[src/rtl/velocity_broadcast_ctrl_if.sv]
// Handshake and broadcast bus bundle for velocity_broadcast_ctrl.
// master = upstream datapath / bus observer side, slave = the controller.
interface velocity_broadcast_ctrl_if #(
  parameter int DATA_WIDTH    = 32,
  parameter int CELL_ID_WIDTH = 4
);
  logic                         in_valid;
  logic                         in_ready;
  logic [3*DATA_WIDTH-1:0]      in_data;
  logic [3*CELL_ID_WIDTH-1:0]   in_dst_cell;
  logic                         in_end;
  logic                         out_stall;
  logic                         motion_update_enable;
  logic [3*DATA_WIDTH-1:0]      out_data;
  logic [3*CELL_ID_WIDTH-1:0]   out_dst_cell;
  logic                         out_data_valid;

  modport master (
    output in_valid,
    output in_data,
    output in_dst_cell,
    output in_end,
    output out_stall,
    input  in_ready,
    input  motion_update_enable,
    input  out_data,
    input  out_dst_cell,
    input  out_data_valid
  );

  modport slave (
    input  in_valid,
    input  in_data,
    input  in_dst_cell,
    input  in_end,
    input  out_stall,
    output in_ready,
    output motion_update_enable,
    output out_data,
    output out_dst_cell,
    output out_data_valid
  );
endinterface

[src/rtl/velocity_broadcast_ctrl.sv]
// Motion-update broadcast controller: buffers tagged velocities and drives the cell-cache bus.
// Optional destination range filtering is enabled with `define DST_RANGE_CHECK_EN.
module velocity_broadcast_ctrl #(
  parameter int DATA_WIDTH      = 32,
  parameter int CELL_ID_WIDTH   = 4,
  parameter int CELL_DIM        = 4,
  parameter int FIFO_DEPTH      = 8,
  parameter int FIFO_ADDR_WIDTH = 3,
  parameter int SETTLE_CYCLES   = 3
) (
  input  logic                     clk,
  input  logic                     rst,
  input  logic                     start,
  velocity_broadcast_ctrl_if.slave bus,
  output logic                     busy,
  output logic                     done,
  output logic [15:0]              drop_count
);

  localparam int PAY_W = 3*DATA_WIDTH;
  localparam int CID_W = 3*CELL_ID_WIDTH;
  localparam int ENT_W = PAY_W + CID_W;
  localparam int CNT_W = FIFO_ADDR_WIDTH + 1;
  localparam int SET_W = $clog2(SETTLE_CYCLES + 1);

  if (FIFO_DEPTH != (1 << FIFO_ADDR_WIDTH)) begin : g_chk_depth
    $error("FIFO_DEPTH must equal 2**FIFO_ADDR_WIDTH");
  end
  if (SETTLE_CYCLES < 2) begin : g_chk_settle
    $error("SETTLE_CYCLES must be at least 2");
  end
  if (CELL_DIM < 1 || CELL_DIM >= (1 << CELL_ID_WIDTH)) begin : g_chk_dim
    $error("CELL_DIM must fit in CELL_ID_WIDTH bits");
  end

  typedef enum logic [1:0] {
    IDLE   = 2'd0,
    STREAM = 2'd1,
    SETTLE = 2'd2
  } state_e;

  state_e                     state_q, state_d;
  logic [FIFO_ADDR_WIDTH-1:0] wr_ptr_q, wr_ptr_d;
  logic [FIFO_ADDR_WIDTH-1:0] rd_ptr_q, rd_ptr_d;
  logic [CNT_W-1:0]           count_q, count_d;
  logic                       end_seen_q, end_seen_d;
  logic                       en_q, en_d;
  logic                       valid_q, valid_d;
  logic [PAY_W-1:0]           data_q, data_d;
  logic [CID_W-1:0]           dst_q, dst_d;
  logic [SET_W-1:0]           settle_q, settle_d;
  logic                       done_q, done_d;
  logic [15:0]                drop_q, drop_d;

  logic [ENT_W-1:0]           mem [FIFO_DEPTH];
  logic [ENT_W-1:0]           head;
  logic                       empty, full, accept, push, pop;

  assign empty        = (count_q == '0);
  // Full is judged on the pre-pop count, so a slot freed this cycle is not reused until the next.
  assign full         = (count_q == CNT_W'(FIFO_DEPTH));
  assign bus.in_ready = (state_q == STREAM) && !full && !end_seen_q;
  assign accept       = bus.in_valid && bus.in_ready;
  assign pop          = (state_q == STREAM) && !empty && !bus.out_stall;
  assign head         = mem[rd_ptr_q];

`ifdef DST_RANGE_CHECK_EN
  localparam logic [CELL_ID_WIDTH-1:0] DIM_MAX = CELL_ID_WIDTH'(CELL_DIM);

  function automatic logic coord_ok(input logic [CELL_ID_WIDTH-1:0] c);
    return (c != '0) && (c <= DIM_MAX);
  endfunction

  logic in_range;
  assign in_range = coord_ok(bus.in_dst_cell[3*CELL_ID_WIDTH-1:2*CELL_ID_WIDTH]) &&
                    coord_ok(bus.in_dst_cell[2*CELL_ID_WIDTH-1:CELL_ID_WIDTH])   &&
                    coord_ok(bus.in_dst_cell[CELL_ID_WIDTH-1:0]);
  assign push = accept && in_range;
`else
  assign push = accept;
`endif

  always_comb begin
    state_d    = state_q;
    end_seen_d = end_seen_q;
    en_d       = en_q;
    valid_d    = 1'b0;
    data_d     = '0;
    dst_d      = '0;
    settle_d   = settle_q;
    done_d     = 1'b0;
    drop_d     = drop_q;
    wr_ptr_d   = push ? wr_ptr_q + 1'b1 : wr_ptr_q;
    rd_ptr_d   = pop  ? rd_ptr_q + 1'b1 : rd_ptr_q;
    count_d    = count_q;
    if (push && !pop) begin
      count_d = count_q + CNT_W'(1);
    end else if (pop && !push) begin
      count_d = count_q - CNT_W'(1);
    end

    unique case (state_q)
      IDLE: begin
        if (start) begin
          state_d    = STREAM;
          en_d       = 1'b1;
          end_seen_d = 1'b0;
          drop_d     = '0;
        end
      end
      STREAM: begin
        if (bus.in_end) begin
          end_seen_d = 1'b1;
        end
        if (pop) begin
          valid_d = 1'b1;
          data_d  = head[PAY_W-1:0];
          dst_d   = head[ENT_W-1:PAY_W];
        end
`ifdef DST_RANGE_CHECK_EN
        if (accept && !in_range && (drop_q != '1)) begin
          drop_d = drop_q + 16'd1;
        end
`endif
        // No push can coincide with exit: in_ready is already low once end_seen is set.
        if (end_seen_q && empty && !pop) begin
          state_d  = SETTLE;
          en_d     = 1'b0;
          settle_d = SET_W'(SETTLE_CYCLES);
        end
      end
      SETTLE: begin
        if (settle_q == SET_W'(1)) begin
          state_d  = IDLE;
          settle_d = '0;
          done_d   = 1'b1;
        end else begin
          settle_d = settle_q - SET_W'(1);
        end
      end
      default: state_d = IDLE;
    endcase
  end

  always_ff @(posedge clk or posedge rst) begin
    if (rst) begin
      state_q    <= IDLE;
      wr_ptr_q   <= '0;
      rd_ptr_q   <= '0;
      count_q    <= '0;
      end_seen_q <= 1'b0;
      en_q       <= 1'b0;
      valid_q    <= 1'b0;
      data_q     <= '0;
      dst_q      <= '0;
      settle_q   <= '0;
      done_q     <= 1'b0;
      drop_q     <= '0;
    end else begin
      state_q    <= state_d;
      wr_ptr_q   <= wr_ptr_d;
      rd_ptr_q   <= rd_ptr_d;
      count_q    <= count_d;
      end_seen_q <= end_seen_d;
      en_q       <= en_d;
      valid_q    <= valid_d;
      data_q     <= data_d;
      dst_q      <= dst_d;
      settle_q   <= settle_d;
      done_q     <= done_d;
      drop_q     <= drop_d;
    end
  end

  always_ff @(posedge clk) begin
    if (push) begin
      mem[wr_ptr_q] <= {bus.in_dst_cell, bus.in_data};
    end
  end

  assign bus.motion_update_enable = en_q;
  assign bus.out_data_valid       = valid_q;
  assign bus.out_data             = data_q;
  assign bus.out_dst_cell         = dst_q;
  assign busy                     = (state_q != IDLE);
  assign done                     = done_q;
`ifdef DST_RANGE_CHECK_EN
  assign drop_count               = drop_q;
`else
  assign drop_count               = '0;
`endif

endmodule

[src/flat_wrapper.sv]
// flat-port wrapper written by rule: the top's interface ports become plain ports
module velocity_broadcast_ctrl_flat 
#(
  parameter int DATA_WIDTH      = 32,
  parameter int CELL_ID_WIDTH   = 4,
  parameter int CELL_DIM        = 4,
  parameter int FIFO_DEPTH      = 8,
  parameter int FIFO_ADDR_WIDTH = 3,
  parameter int SETTLE_CYCLES   = 3
)
  (clk, rst, start, busy, done, drop_count, bus_in_valid, bus_in_data, bus_in_dst_cell, bus_in_end, bus_out_stall, bus_in_ready, bus_motion_update_enable, bus_out_data, bus_out_dst_cell, bus_out_data_valid);
  velocity_broadcast_ctrl_if #(.DATA_WIDTH(DATA_WIDTH), .CELL_ID_WIDTH(CELL_ID_WIDTH)) bus_i ();
  input  logic clk;
  input  logic rst;
  input  logic start;
  output logic busy;
  output logic done;
  output logic [15:0] drop_count;
  input wire logic [$bits(bus_i.in_valid)-1:0] bus_in_valid;
  input wire logic [$bits(bus_i.in_data)-1:0] bus_in_data;
  input wire logic [$bits(bus_i.in_dst_cell)-1:0] bus_in_dst_cell;
  input wire logic [$bits(bus_i.in_end)-1:0] bus_in_end;
  input wire logic [$bits(bus_i.out_stall)-1:0] bus_out_stall;
  output wire logic [$bits(bus_i.in_ready)-1:0] bus_in_ready;
  output wire logic [$bits(bus_i.motion_update_enable)-1:0] bus_motion_update_enable;
  output wire logic [$bits(bus_i.out_data)-1:0] bus_out_data;
  output wire logic [$bits(bus_i.out_dst_cell)-1:0] bus_out_dst_cell;
  output wire logic [$bits(bus_i.out_data_valid)-1:0] bus_out_data_valid;
  assign bus_i.in_valid = bus_in_valid;
  assign bus_i.in_data = bus_in_data;
  assign bus_i.in_dst_cell = bus_in_dst_cell;
  assign bus_i.in_end = bus_in_end;
  assign bus_i.out_stall = bus_out_stall;
  assign bus_in_ready = bus_i.in_ready;
  assign bus_motion_update_enable = bus_i.motion_update_enable;
  assign bus_out_data = bus_i.out_data;
  assign bus_out_dst_cell = bus_i.out_dst_cell;
  assign bus_out_data_valid = bus_i.out_data_valid;
  velocity_broadcast_ctrl #(.DATA_WIDTH(DATA_WIDTH), .CELL_ID_WIDTH(CELL_ID_WIDTH), .CELL_DIM(CELL_DIM), .FIFO_DEPTH(FIFO_DEPTH), .FIFO_ADDR_WIDTH(FIFO_ADDR_WIDTH), .SETTLE_CYCLES(SETTLE_CYCLES)) u_core (.clk(clk), .rst(rst), .start(start), .bus(bus_i), .busy(busy), .done(done), .drop_count(drop_count));
endmodule
[config.mk]
export PLATFORM = ihp-sg13g2
export DESIGN_NAME = velocity_broadcast_ctrl_flat
export DESIGN_NICKNAME = d
export VERILOG_FILES = /design/src/rtl/velocity_broadcast_ctrl_if.sv /design/src/rtl/velocity_broadcast_ctrl.sv /design/src/flat_wrapper.sv
export SDC_FILE = /design/constraint.sdc
export NUM_CORES = 1
export LEC_CHECK = 0
export BUFFER_PORTS_ARGS = -buffer_cell sg13g2_buf_4
export CAP_MARGIN = 30
export CORE_MARGIN = 20
export CORE_UTILIZATION = 60
export DETAILED_ROUTE_END_ITERATION = 16
export PLACE_DENSITY = 0.82
export SYNTH_ARGS = -nofsm -noshare
export SYNTH_HDL_FRONTEND = slang
export SYNTH_SLANG_ARGS = --single-unit
[constraint.sdc]
create_clock -name clk -period 3.08 [get_ports clk]
set_input_delay 0.462 -clock clk [delete_from_list [all_inputs] [get_ports clk]]
set_output_delay 0.462 -clock clk [all_outputs]
set_load 0.005 [all_outputs]
; Yosys cells after proc, flatten, opt, wreduce, memory -nomap -nowiden
; Memories as Yosys holds them, arrays and structs flattened.
; Cells that the tools add are included.
[op_classes]
add_sub_neg = 5
eq_ne = 8
mux = 25
reduce_logical = 25
[op_table]
columns = cell, count
row1 = 96-bit two-way mux, 2
row2 = 12-bit two-way mux, 2
row3 = 1-bit two-way mux, 10
row4 = 2-bit two-way mux, 5
row5 = 1-bit logical AND, 9
row6 = 3-bit AND reduction, 3
row7 = 4-bit two-way mux, 2
row8 = 2-bit nonzero test, 4
row9 = 3-bit by 1-bit adder with 3-bit output (second input constant), 2
row10 = 1-bit zero test, 6
row11 = 2-bit inequality test (second input constant), 3
row12 = 2-bit one-hot mux with 3 select lines, 1
row13 = 4-bit by 1-bit adder with 4-bit output (second input constant), 1
row14 = 2-bit by 1-bit equality test with 1-bit output (second input constant), 2
row15 = 4-bit equality test (second input constant), 1
row16 = 4-bit zero test, 1
row17 = 1-bit one-hot mux with 2 select lines, 2
row18 = 2-bit one-hot mux with 2 select lines, 1
row19 = 4-bit by 1-bit subtractor with 4-bit output (second input constant), 1
row20 = 2-bit equality test (second input constant), 1
row21 = 2-bit zero test, 1
row22 = 2-bit by 1-bit inequality test with 1-bit output (second input constant), 1
row23 = 2-bit AND reduction, 1
row24 = 2-bit by 1-bit subtractor with 2-bit output (second input constant), 1
[word_totals]
regBits = 126
ram_bits = 864
in_bits = 114
output_inout_bits = 129
word_cells = 75
mem_count = 1
[memory_table]
columns = memory, depth, word_bits, read_ports, rd_clocked_by_memory_dff, wr, line_no
row1 = u_core.mem, 8, 108, 1, 0, 1, velocity_broadcast_ctrl.sv:55  ; logic [ENT_W-1:0] mem [FIFO_DEPTH];

; Depth between registers and ports, before layout
; Gate-level depths: netlist of run 1.
[depth]
ltp_word = 9
mapped_depth = 11
depth_no_buf = 5

; Worst setup path after synthesis of run 1
; OpenSTA, ideal clock, no wires.
[synth_path]
path_kind = in2reg
startpoint = input bus_in_valid
endpoint = memory u_core.mem[1][100] (netlist bit)
arrival_time_ns = 1.204
t_required_ns = 2.958
path_slack_ns = 1.754
path_stages = 7
path_buffers = 3
path_cell_list = inv_1 nor2_1 and4_1 buf_8 buf_8 buf_8 mux2_1
[synth_between]
elab_chain_cells = 3
[synth_rtl]
columns = item, line_no
row1 = from (decl), flat_wrapper.sv:19  ; input wire logic [$bits(bus_i.in_valid)-1:0] bus_in_valid;
row2 = 1-bit logical AND, velocity_broadcast_ctrl.sv:63  ; assign accept = bus.in_valid && bus.in_ready;
row3 = 1-bit two-way mux, velocity_broadcast_ctrl.sv:176  ; if (push) begin
row4 = 1-bit two-way mux (implied by the code), velocity_broadcast_ctrl.sv:177  ; mem[wr_ptr_q] <= {bus.in_dst_cell, bus.in_data};
row5 = to (decl), velocity_broadcast_ctrl.sv:55
; No other way between the ends.

; Worst setup path after layout of run 1
[layout_path]
startpoint = register u_core.state_q[1]
endpoint = memory u_core.mem[2][58] (netlist bit)
[layout_between]
elab_chain_cells = 6
[layout_rtl]
columns = item, line_no
row1 = from (decl), velocity_broadcast_ctrl.sv:42  ; state_e state_q, state_d;
row2 = from (signal assigned), velocity_broadcast_ctrl.sv:160  ; state_q <= state_d;
row3 = 2-bit by 1-bit equality test with 1-bit output, velocity_broadcast_ctrl.sv:62  ; assign bus.in_ready = (state_q == STREAM) && !full && !end_seen_q;
row4 = 1-bit logical AND (2 in series), velocity_broadcast_ctrl.sv:62
row5 = 1-bit logical AND, velocity_broadcast_ctrl.sv:63
row6 = 1-bit two-way mux, velocity_broadcast_ctrl.sv:176
row7 = 1-bit two-way mux (implied by the code), velocity_broadcast_ctrl.sv:177
; No other way between the ends.

==> run_results.csv, run 1 <==
group,metric,value,unit
run_status,status,"complete, but fails checks",
run_status,violations,"max-fanout violations",
sta,drv_slew,0,
setup_path,end_kind,"flop",
floorplan,ios,243,
layout,multiInputGateArea,27400,µm²
setup_path,path_max_fanout,8,
yosys,yosys.area_share.simple,0.0279,
floorplan,coreArea,133000,µm²
floorplan,die-height,407,µm
clock_tree,hold_buffers,0,
floorplan,rows,96,
clock_tree,clock_latency,0.40,ns
sta,setup_viol,0,
clock_tree,cts_buffer_depth,4,
routing,final_antenna_net_count,0,
yosys,post-synth-top-area-cell,"dfrbpq_1",
layout,drive_gt1_frac,0.114,
yosys,ys_seq_area_frac,0.601,
layout,finalNetCount,4197,
routing,vias_per_cell,5.91,
clock_tree,clock-sinks,990,
routing,drc_errors,0,
yosys,postSynthCellCount,2808,
setup_path,worstSetupPathType,"flop to flop",
clock_tree,cts_root_buffer,"buf_16",
yosys,syn_area_per_cell,28.7,µm²
power_and_ir_drop,finalPower,49.0,mW
floorplan,initial_core_util,0.607,
place,dp_hpwl,96.6,mm
sta,fmax,460,MHz
layout,seq_area,48500,µm²
layout,areaGrowthSynthToFinish,19.3,%
floorplan,tap_cells,0,
routing,wl_per_cell,32.8,µm
clock_tree,cts_resized,0,
clock_tree,clk_pin_slew,0.02,ns
grt,grtUsageTotal,0.105,
layout,n_antenna_cell,0,
grt,grt_pass1_wl,204,mm
routing,drt_first_pass_iters,5,
yosys,synthTopCellsByArea,"dfrbpq_1 60%, mux2_1 19%, mux4_1 10%",
routing,vias,24100,
setup_path,cp-start-kind,"flop",
grt,antenna_found_initial,1,
sta,fin_crit_sh,0.706,
yosys,synthMuxAreaShare,0.296,
place,routabilityCongestion,0.504,
layout,fill_cells,4926,
clock_tree,cts_buffers,173,
yosys,synth.distinct_cells,32,
job,max_cap_viol_count,0,
clock_tree,cts_tree,"done",
grt,first_global_vias,26800,
setup_path,crit_required,3.35,ns
yosys,synth-xor-area-share,0.00162,
floorplan,dieArea,165000,µm²
layout,stdcell_count,4086,
floorplan,dieWidth,407,µm
yosys,synth_comb_area_leader,"multiplexers",
sta,max_slew.worst_pin.slew,0.693,ns
setup_path,cp_slowest_cell,"nand3_1",
layout,mostFrequentLayoutCell,"dfrbpq_1",
worst_hold_path,min_path_type,"input pin to flop",
setup_path,cp_slowest_stage_delay,0.60,ns
routing,drtIter0Drc,874,
power_and_ir_drop,ir_drop,14.4,mV
power_and_ir_drop,p_leak,3120,nW
clock_tree,h-tree-depth,5,
grt,overflow,0,
sta,rsz0062_at_grt,"false",
routing,drt_wl_total,134,mm
yosys,synth_area,80700,µm²
setup_path,critPathArrivalTime,2.44,ns
yosys,synth_seq_cells,990,
sta,tns,0,ns
sta,drv_fanout,1,
yosys,yosys_warnings,1,
place,place_inst,3908,
sta,slew_headroom,0.724,
clock_tree,cts_setup_buffers,0,
sta,hold_viol_final,0,
yosys,synth_top_area_frac,0.601,
power_and_ir_drop,power_density,509,nW/µm²
sta,finClkSkew,0.00788,ns
layout,layout_common_cells,"990 x dfrbpq_1, 864 x mux2_1, 864 x tiehi",
setup_path,cpMostUsedCell,"buf_1",
sta,min_period,2.17,ns
yosys,synth-compound-area-share,0.0138,
place,port-buffer-count,226,
setup_path,path_cells,"nand2b_1 > nor2_2 > and2_1 > buf_1 > nand3_1 > buf_8 > buf_1 > mux2_1",
grt,grt_max_degree,17,
-- area by class of cell --
class | count | share of cell area
clock buffers | 177 | 0.0834
clock inverters | 1 | 0.0000754
inverters | 9 | 0.000509
multi-input cells | 1479 | 0.285
flip-flops and latches | 990 | 0.504
tie cells | 880 | 0.0664
repair buffers | 550 | 0.0611
-- synth_stat cells --
| master | number |
|---|---|
| o21ai_1 | 8 |
| mux2_1 | 864 |
| nand2b_1 | 110 |
| a21oi_1 | 112 |
| buf_1 | 174 |
| xor2_1 | 3 |
| nor4_1 | 1 |
| and2_1 | 5 |
| nor3_2 | 1 |
| or3_1 | 2 |
| and4_1 | 1 |
| buf_8 | 78 |
| or4_1 | 1 |
| dfrbpq_1 | 990 |
| inv_1 | 9 |
| nand3_1 | 5 |
| nor3_1 | 3 |
| buf_2 | 42 |
| buf_16 | 23 |
| tiehi | 1 |
| nor2_2 | 1 |
| buf_4 | 11 |
| xnor2_1 | 6 |
| nor2_1 | 8 |
| a221oi_1 | 1 |
| nand2_1 | 117 |
| tielo | 1 |
| nor2b_1 | 2 |
| mux4_1 | 216 |
| nand4_1 | 9 |
| or2_1 | 2 |
| a21o_1 | 1 |
-- flip-flops by register name (all words and copies together) (netlist names), 2 cells and up --
name	cells
u_core.rd_ptr_q	3
u_core.count_q	4
u_core.bus.out_data	96
u_core.mem	864
u_core.wr_ptr_q	3
u_core.settle_q	2
u_core.bus.out_dst_cell	12
u_core.state_q	2
-- critical path: cells and delay by family, from the launching register on --
| kind | cells | cell delay (ns) |
|---|---|---|
| buf+inv | 3 | 0.60 |
| flops | 1 | 0.22 |
| mux | 1 | 0.21 |
| simple gates | 4 | 1.00 |
-- worst paths after layout --
kind	from	to	slack, ns	cells past startpoint
worst max-delay path	u_core.state_q[1]$_DFFE_PP0P_	u_core.mem[2][58]$_DFFE_PP_	0.91	8
worst min-delay path	start	u_core.state_q[0]$_DFFE_PP0P_	0.27	3
worst max register to register	u_core.state_q[1]$_DFFE_PP0P_	u_core.mem[2][58]$_DFFE_PP_	0.91	8
worst min register to register	u_core.mem[1][55]$_DFFE_PP_	u_core.mem[1][55]$_DFFE_PP_	0.31	1
max in group asynchronous	rst	u_core.bus.out_data[21]$_DFF_PP0_	1.85	4
min in group asynchronous	rst	u_core.rd_ptr_q[0]$_DFFE_PP0P_	0.72	2
-- cells by family (layout without fill, tap and decap cells) --
| family | Yosys count | count (layout) |
|---|---|---|
| compound gates | 122 | 122 |
| xor+xnor | 9 | 9 |
| buf+inv | 337 | 737 |
| flops | 990 | 990 |
| mux | 1080 | 1080 |
| other cells | 2 | 880 |
| simple gates | 268 | 268 |
-- report_power, final --
group	internal, mW	switching, mW
clock network	8.36	3.92
registers	24.4	1.77
logic	6.81	3.70
-- stage by stage --
| stage | utilization | setup WS (ns) | hold slack [ns] | instance area [µm²] |
|---|---|---|---|---|
| 3_5_place_dp | 0.664 | 0.871 | 0.309 | 88200 |
| 5_1_grt | 0.724 | 0.704 | 0.200 | 96300 |
| 3_3_place_gp | 0.664 | 0.947 | 0.308 | 88200 |
| 2_1_floorplan | - | 0.255 | 0.277 | 87000 |
| 6_report | 0.724 | 0.906 | 0.272 | 96300 |
| 4_1_cts | 0.724 | 0.858 | 0.193 | 96300 |
-- metal layers --
layer	track usage	wire [µm]
Metal2	0.250	71400
Metal3	0.175	61000
Metal4	0	1480
Metal5	0	55
(Power assumes the default switching activity.)
==> run 2, diff against run 1 <==
Settings changed: CORE_UTILIZATION 60 to 54, PLACE_DENSITY 0.82 to 0.78.
Clock period 3.08 ns to 1.9 ns, I/O delays scaled along.
==> run_results.csv, run 2 (synthesis results as in run 1) <==
group,metric,value,unit
run_status,status,"complete, but fails checks",
run_status,violations,"max-fanout violations",
sta,min_period,1.74,ns
sta,slew_headroom,0.844,
sta,drv_slew,0,
sta,fin_crit_sh,0.918,
routing,drtIter0Drc,849,
floorplan,dieWidth,426,µm
power_and_ir_drop,power_density,822,nW/µm²
clock_tree,clock-sinks,990,
routing,wl_metal3,61.6,mm
clock_tree,h-tree-depth,5,
setup_path,end_kind,"flop",
routing,drt_wl_total,135,mm
floorplan,rows,101,
clock_tree,cts_buffers,173,
power_and_ir_drop,ir_drop,11.3,mV
sta,layout_setup_ws,0.156,ns
routing,vias_per_cell,5.79,
place,preCtsSetupSlack,0.190,ns
grt,grtUsageTotal,0.0950,
setup_path,worstSetupPathType,"flop to flop",
clock_tree,clk_pin_slew,0.02,ns
layout,drive_gt1_frac,0.129,
routing,drt_first_pass_iters,4,
worst_hold_path,min_path_type,"input pin to flop",
floorplan,dieArea,182000,µm²
layout,mostFrequentLayoutCell,"dfrbpq_1",
clock_tree,cts_tree,"done",
grt,overflow,0,
clock_tree,cts_resized,0,
place,dp_hpwl,99.7,mm
place,postPlaceCellArea,89000,µm²
clock_tree,cts_root_buffer,"buf_16",
floorplan,initial_core_util,0.547,
place,routabilityCongestion,0.504,
routing,dr.max_layer_used,"Metal5",
routing,metal2_length,72.7,mm
clock_tree,cts_setup_buffers,0,
setup_path,critPathArrivalTime,2.02,ns
power_and_ir_drop,finalPower,79.7,mW
sta,rsz0062_at_grt,"false",
layout,n_antenna_cell,0,
clock_tree,cts_buffer_depth,4,
routing,vias,23900,
sta,setup_viol,0,
floorplan,die-height,426,µm
power_and_ir_drop,p_leak,3960,nW
sta,fmax,573,MHz
floorplan,ios,243,
clock_tree,hold_buffers,0,
setup_path,rrSetupSlack,0.16,ns
floorplan,coreArea,147000,µm²
layout,layout_common_cells,"990 x dfrbpq_1, 864 x mux2_1, 864 x tiehi",
setup_path,crit_required,2.17,ns
routing,wl_metal4,714,µm
floorplan,tap_cells,0,
routing,wl_per_cell,32.7,µm
layout,final_area,97000,µm²
sta,finClkSkew,0.0111,ns
setup_path,crit_start,"u_core.count_q[0]$_DFFE_PP0P_",
setup_path,timing.rr.start,"u_core.count_q[0]$_DFFE_PP0P_",
sta,drv_fanout,1,
job,max_cap_viol_count,0,
layout,finalNetCount,4235,
clock_tree,clock_latency,0.40,ns
grt,grt_max_degree,17,
setup_path,path_max_fanout,8,
sta,tns,0,ns
routing,drc_errors,0,
layout,areaGrowthSynthToFinish,20.3,%
place,place_inst,3946,
worst_hold_path,min_from,"bus_in_data[35]",
grt,antenna_found_initial,0,
sta,max_slew.worst_pin.slew,0.392,ns
setup_path,worst_r2r_path_depth,8,
setup_path,cp-start-kind,"flop",
setup_path,timing.rr.end,"u_core.mem[6][55]$_DFFE_PP_",
layout,fill_cells,6197,
layout,regMostFlops,"u_core.mem",
grt,first_global_vias,26900,
setup_path,endpoint,"u_core.mem[6][55]$_DFFE_PP_",
place,port-buffer-count,226,
layout,largest_reg_flops,864,
sta,hold_viol_final,0,
grt,grt_pass1_wl,205,mm
layout,stdcell_count,4124,
routing,final_antenna_net_count,0,
## run 2: cell count changes in the layout (fill, tap and decap cells not counted)
cell   previous run  this run
buf_1           263       235
buf_2            45        74
buf_4           236       257
buf_8             6        22
inv_1             9         8
inv_2             1         2
## run 2: report_power, final
| group | total (mW) | switching (mW) | internal (mW) |
|---|---|---|---|
| Combinational | 17.4 | 6.08 | 11.3 |
| Clock | 20.0 | 6.42 | 13.6 |
| Sequential | 42.3 | 2.76 | 39.6 |
## run 2: critical path: stages, from the launching register on
cell,delay (ns)
dfrbpq_1,0.24
or4_1,0.29
and2_1,0.17
buf_1,0.11
nand3_1,0.07
buf_4,0.15
buf_4,0.13
buf_1,0.24
mux2_1,0.22
## run 2: final cells by class
cell class	instances	area, µm²	share of cell area
Tie cell	880	6390	0.0658
Timing Repair Buffer	588	6630	0.0683
Inverter	9	50.8	0.000524
Sequential cell	990	48500	0.500
Multi-Input combinational cell	1479	27400	0.282
Clock buffer	177	8030	0.0828
Clock inverter	1	7.26	0.0000748
## run 2: how the worst min path moves through the flow
stage	end	slack, ns	cells after the start
5_1_grt	u_core.mem[2][37]$_DFFE_PP_	0.02	2
3_3_place_gp	u_core.wr_ptr_q[2]$_DFFE_PP0P_	0.30	2
3_5_place_dp	u_core.wr_ptr_q[2]$_DFFE_PP0P_	0.30	2
2_1_floorplan	u_core.wr_ptr_q[2]$_DFFE_PP0P_	0.28	2
6_report	u_core.mem[6][35]$_DFFE_PP_	0.11	2
4_1_cts	u_core.mem[1][19]$_DFFE_PP_	0.02	2
## run 2: metrics by stage
stage          hold WS (ns)  utilization
6_report              0.105        0.658
5_1_grt              0.0249        0.658
4_1_cts              0.0198        0.658
3_5_place_dp          0.295        0.604
3_3_place_gp          0.298        0.604
2_1_floorplan         0.277            -
## run 2: routing by layer
| metal | vias up | global-route usage |
|---|---|---|
| Metal5 | - | 0 |
| Metal4 | 2 | 0 |
| Metal3 | 141 | 0.160 |
| Metal2 | 10900 | 0.226 |
| Metal1 | 12800 | - |
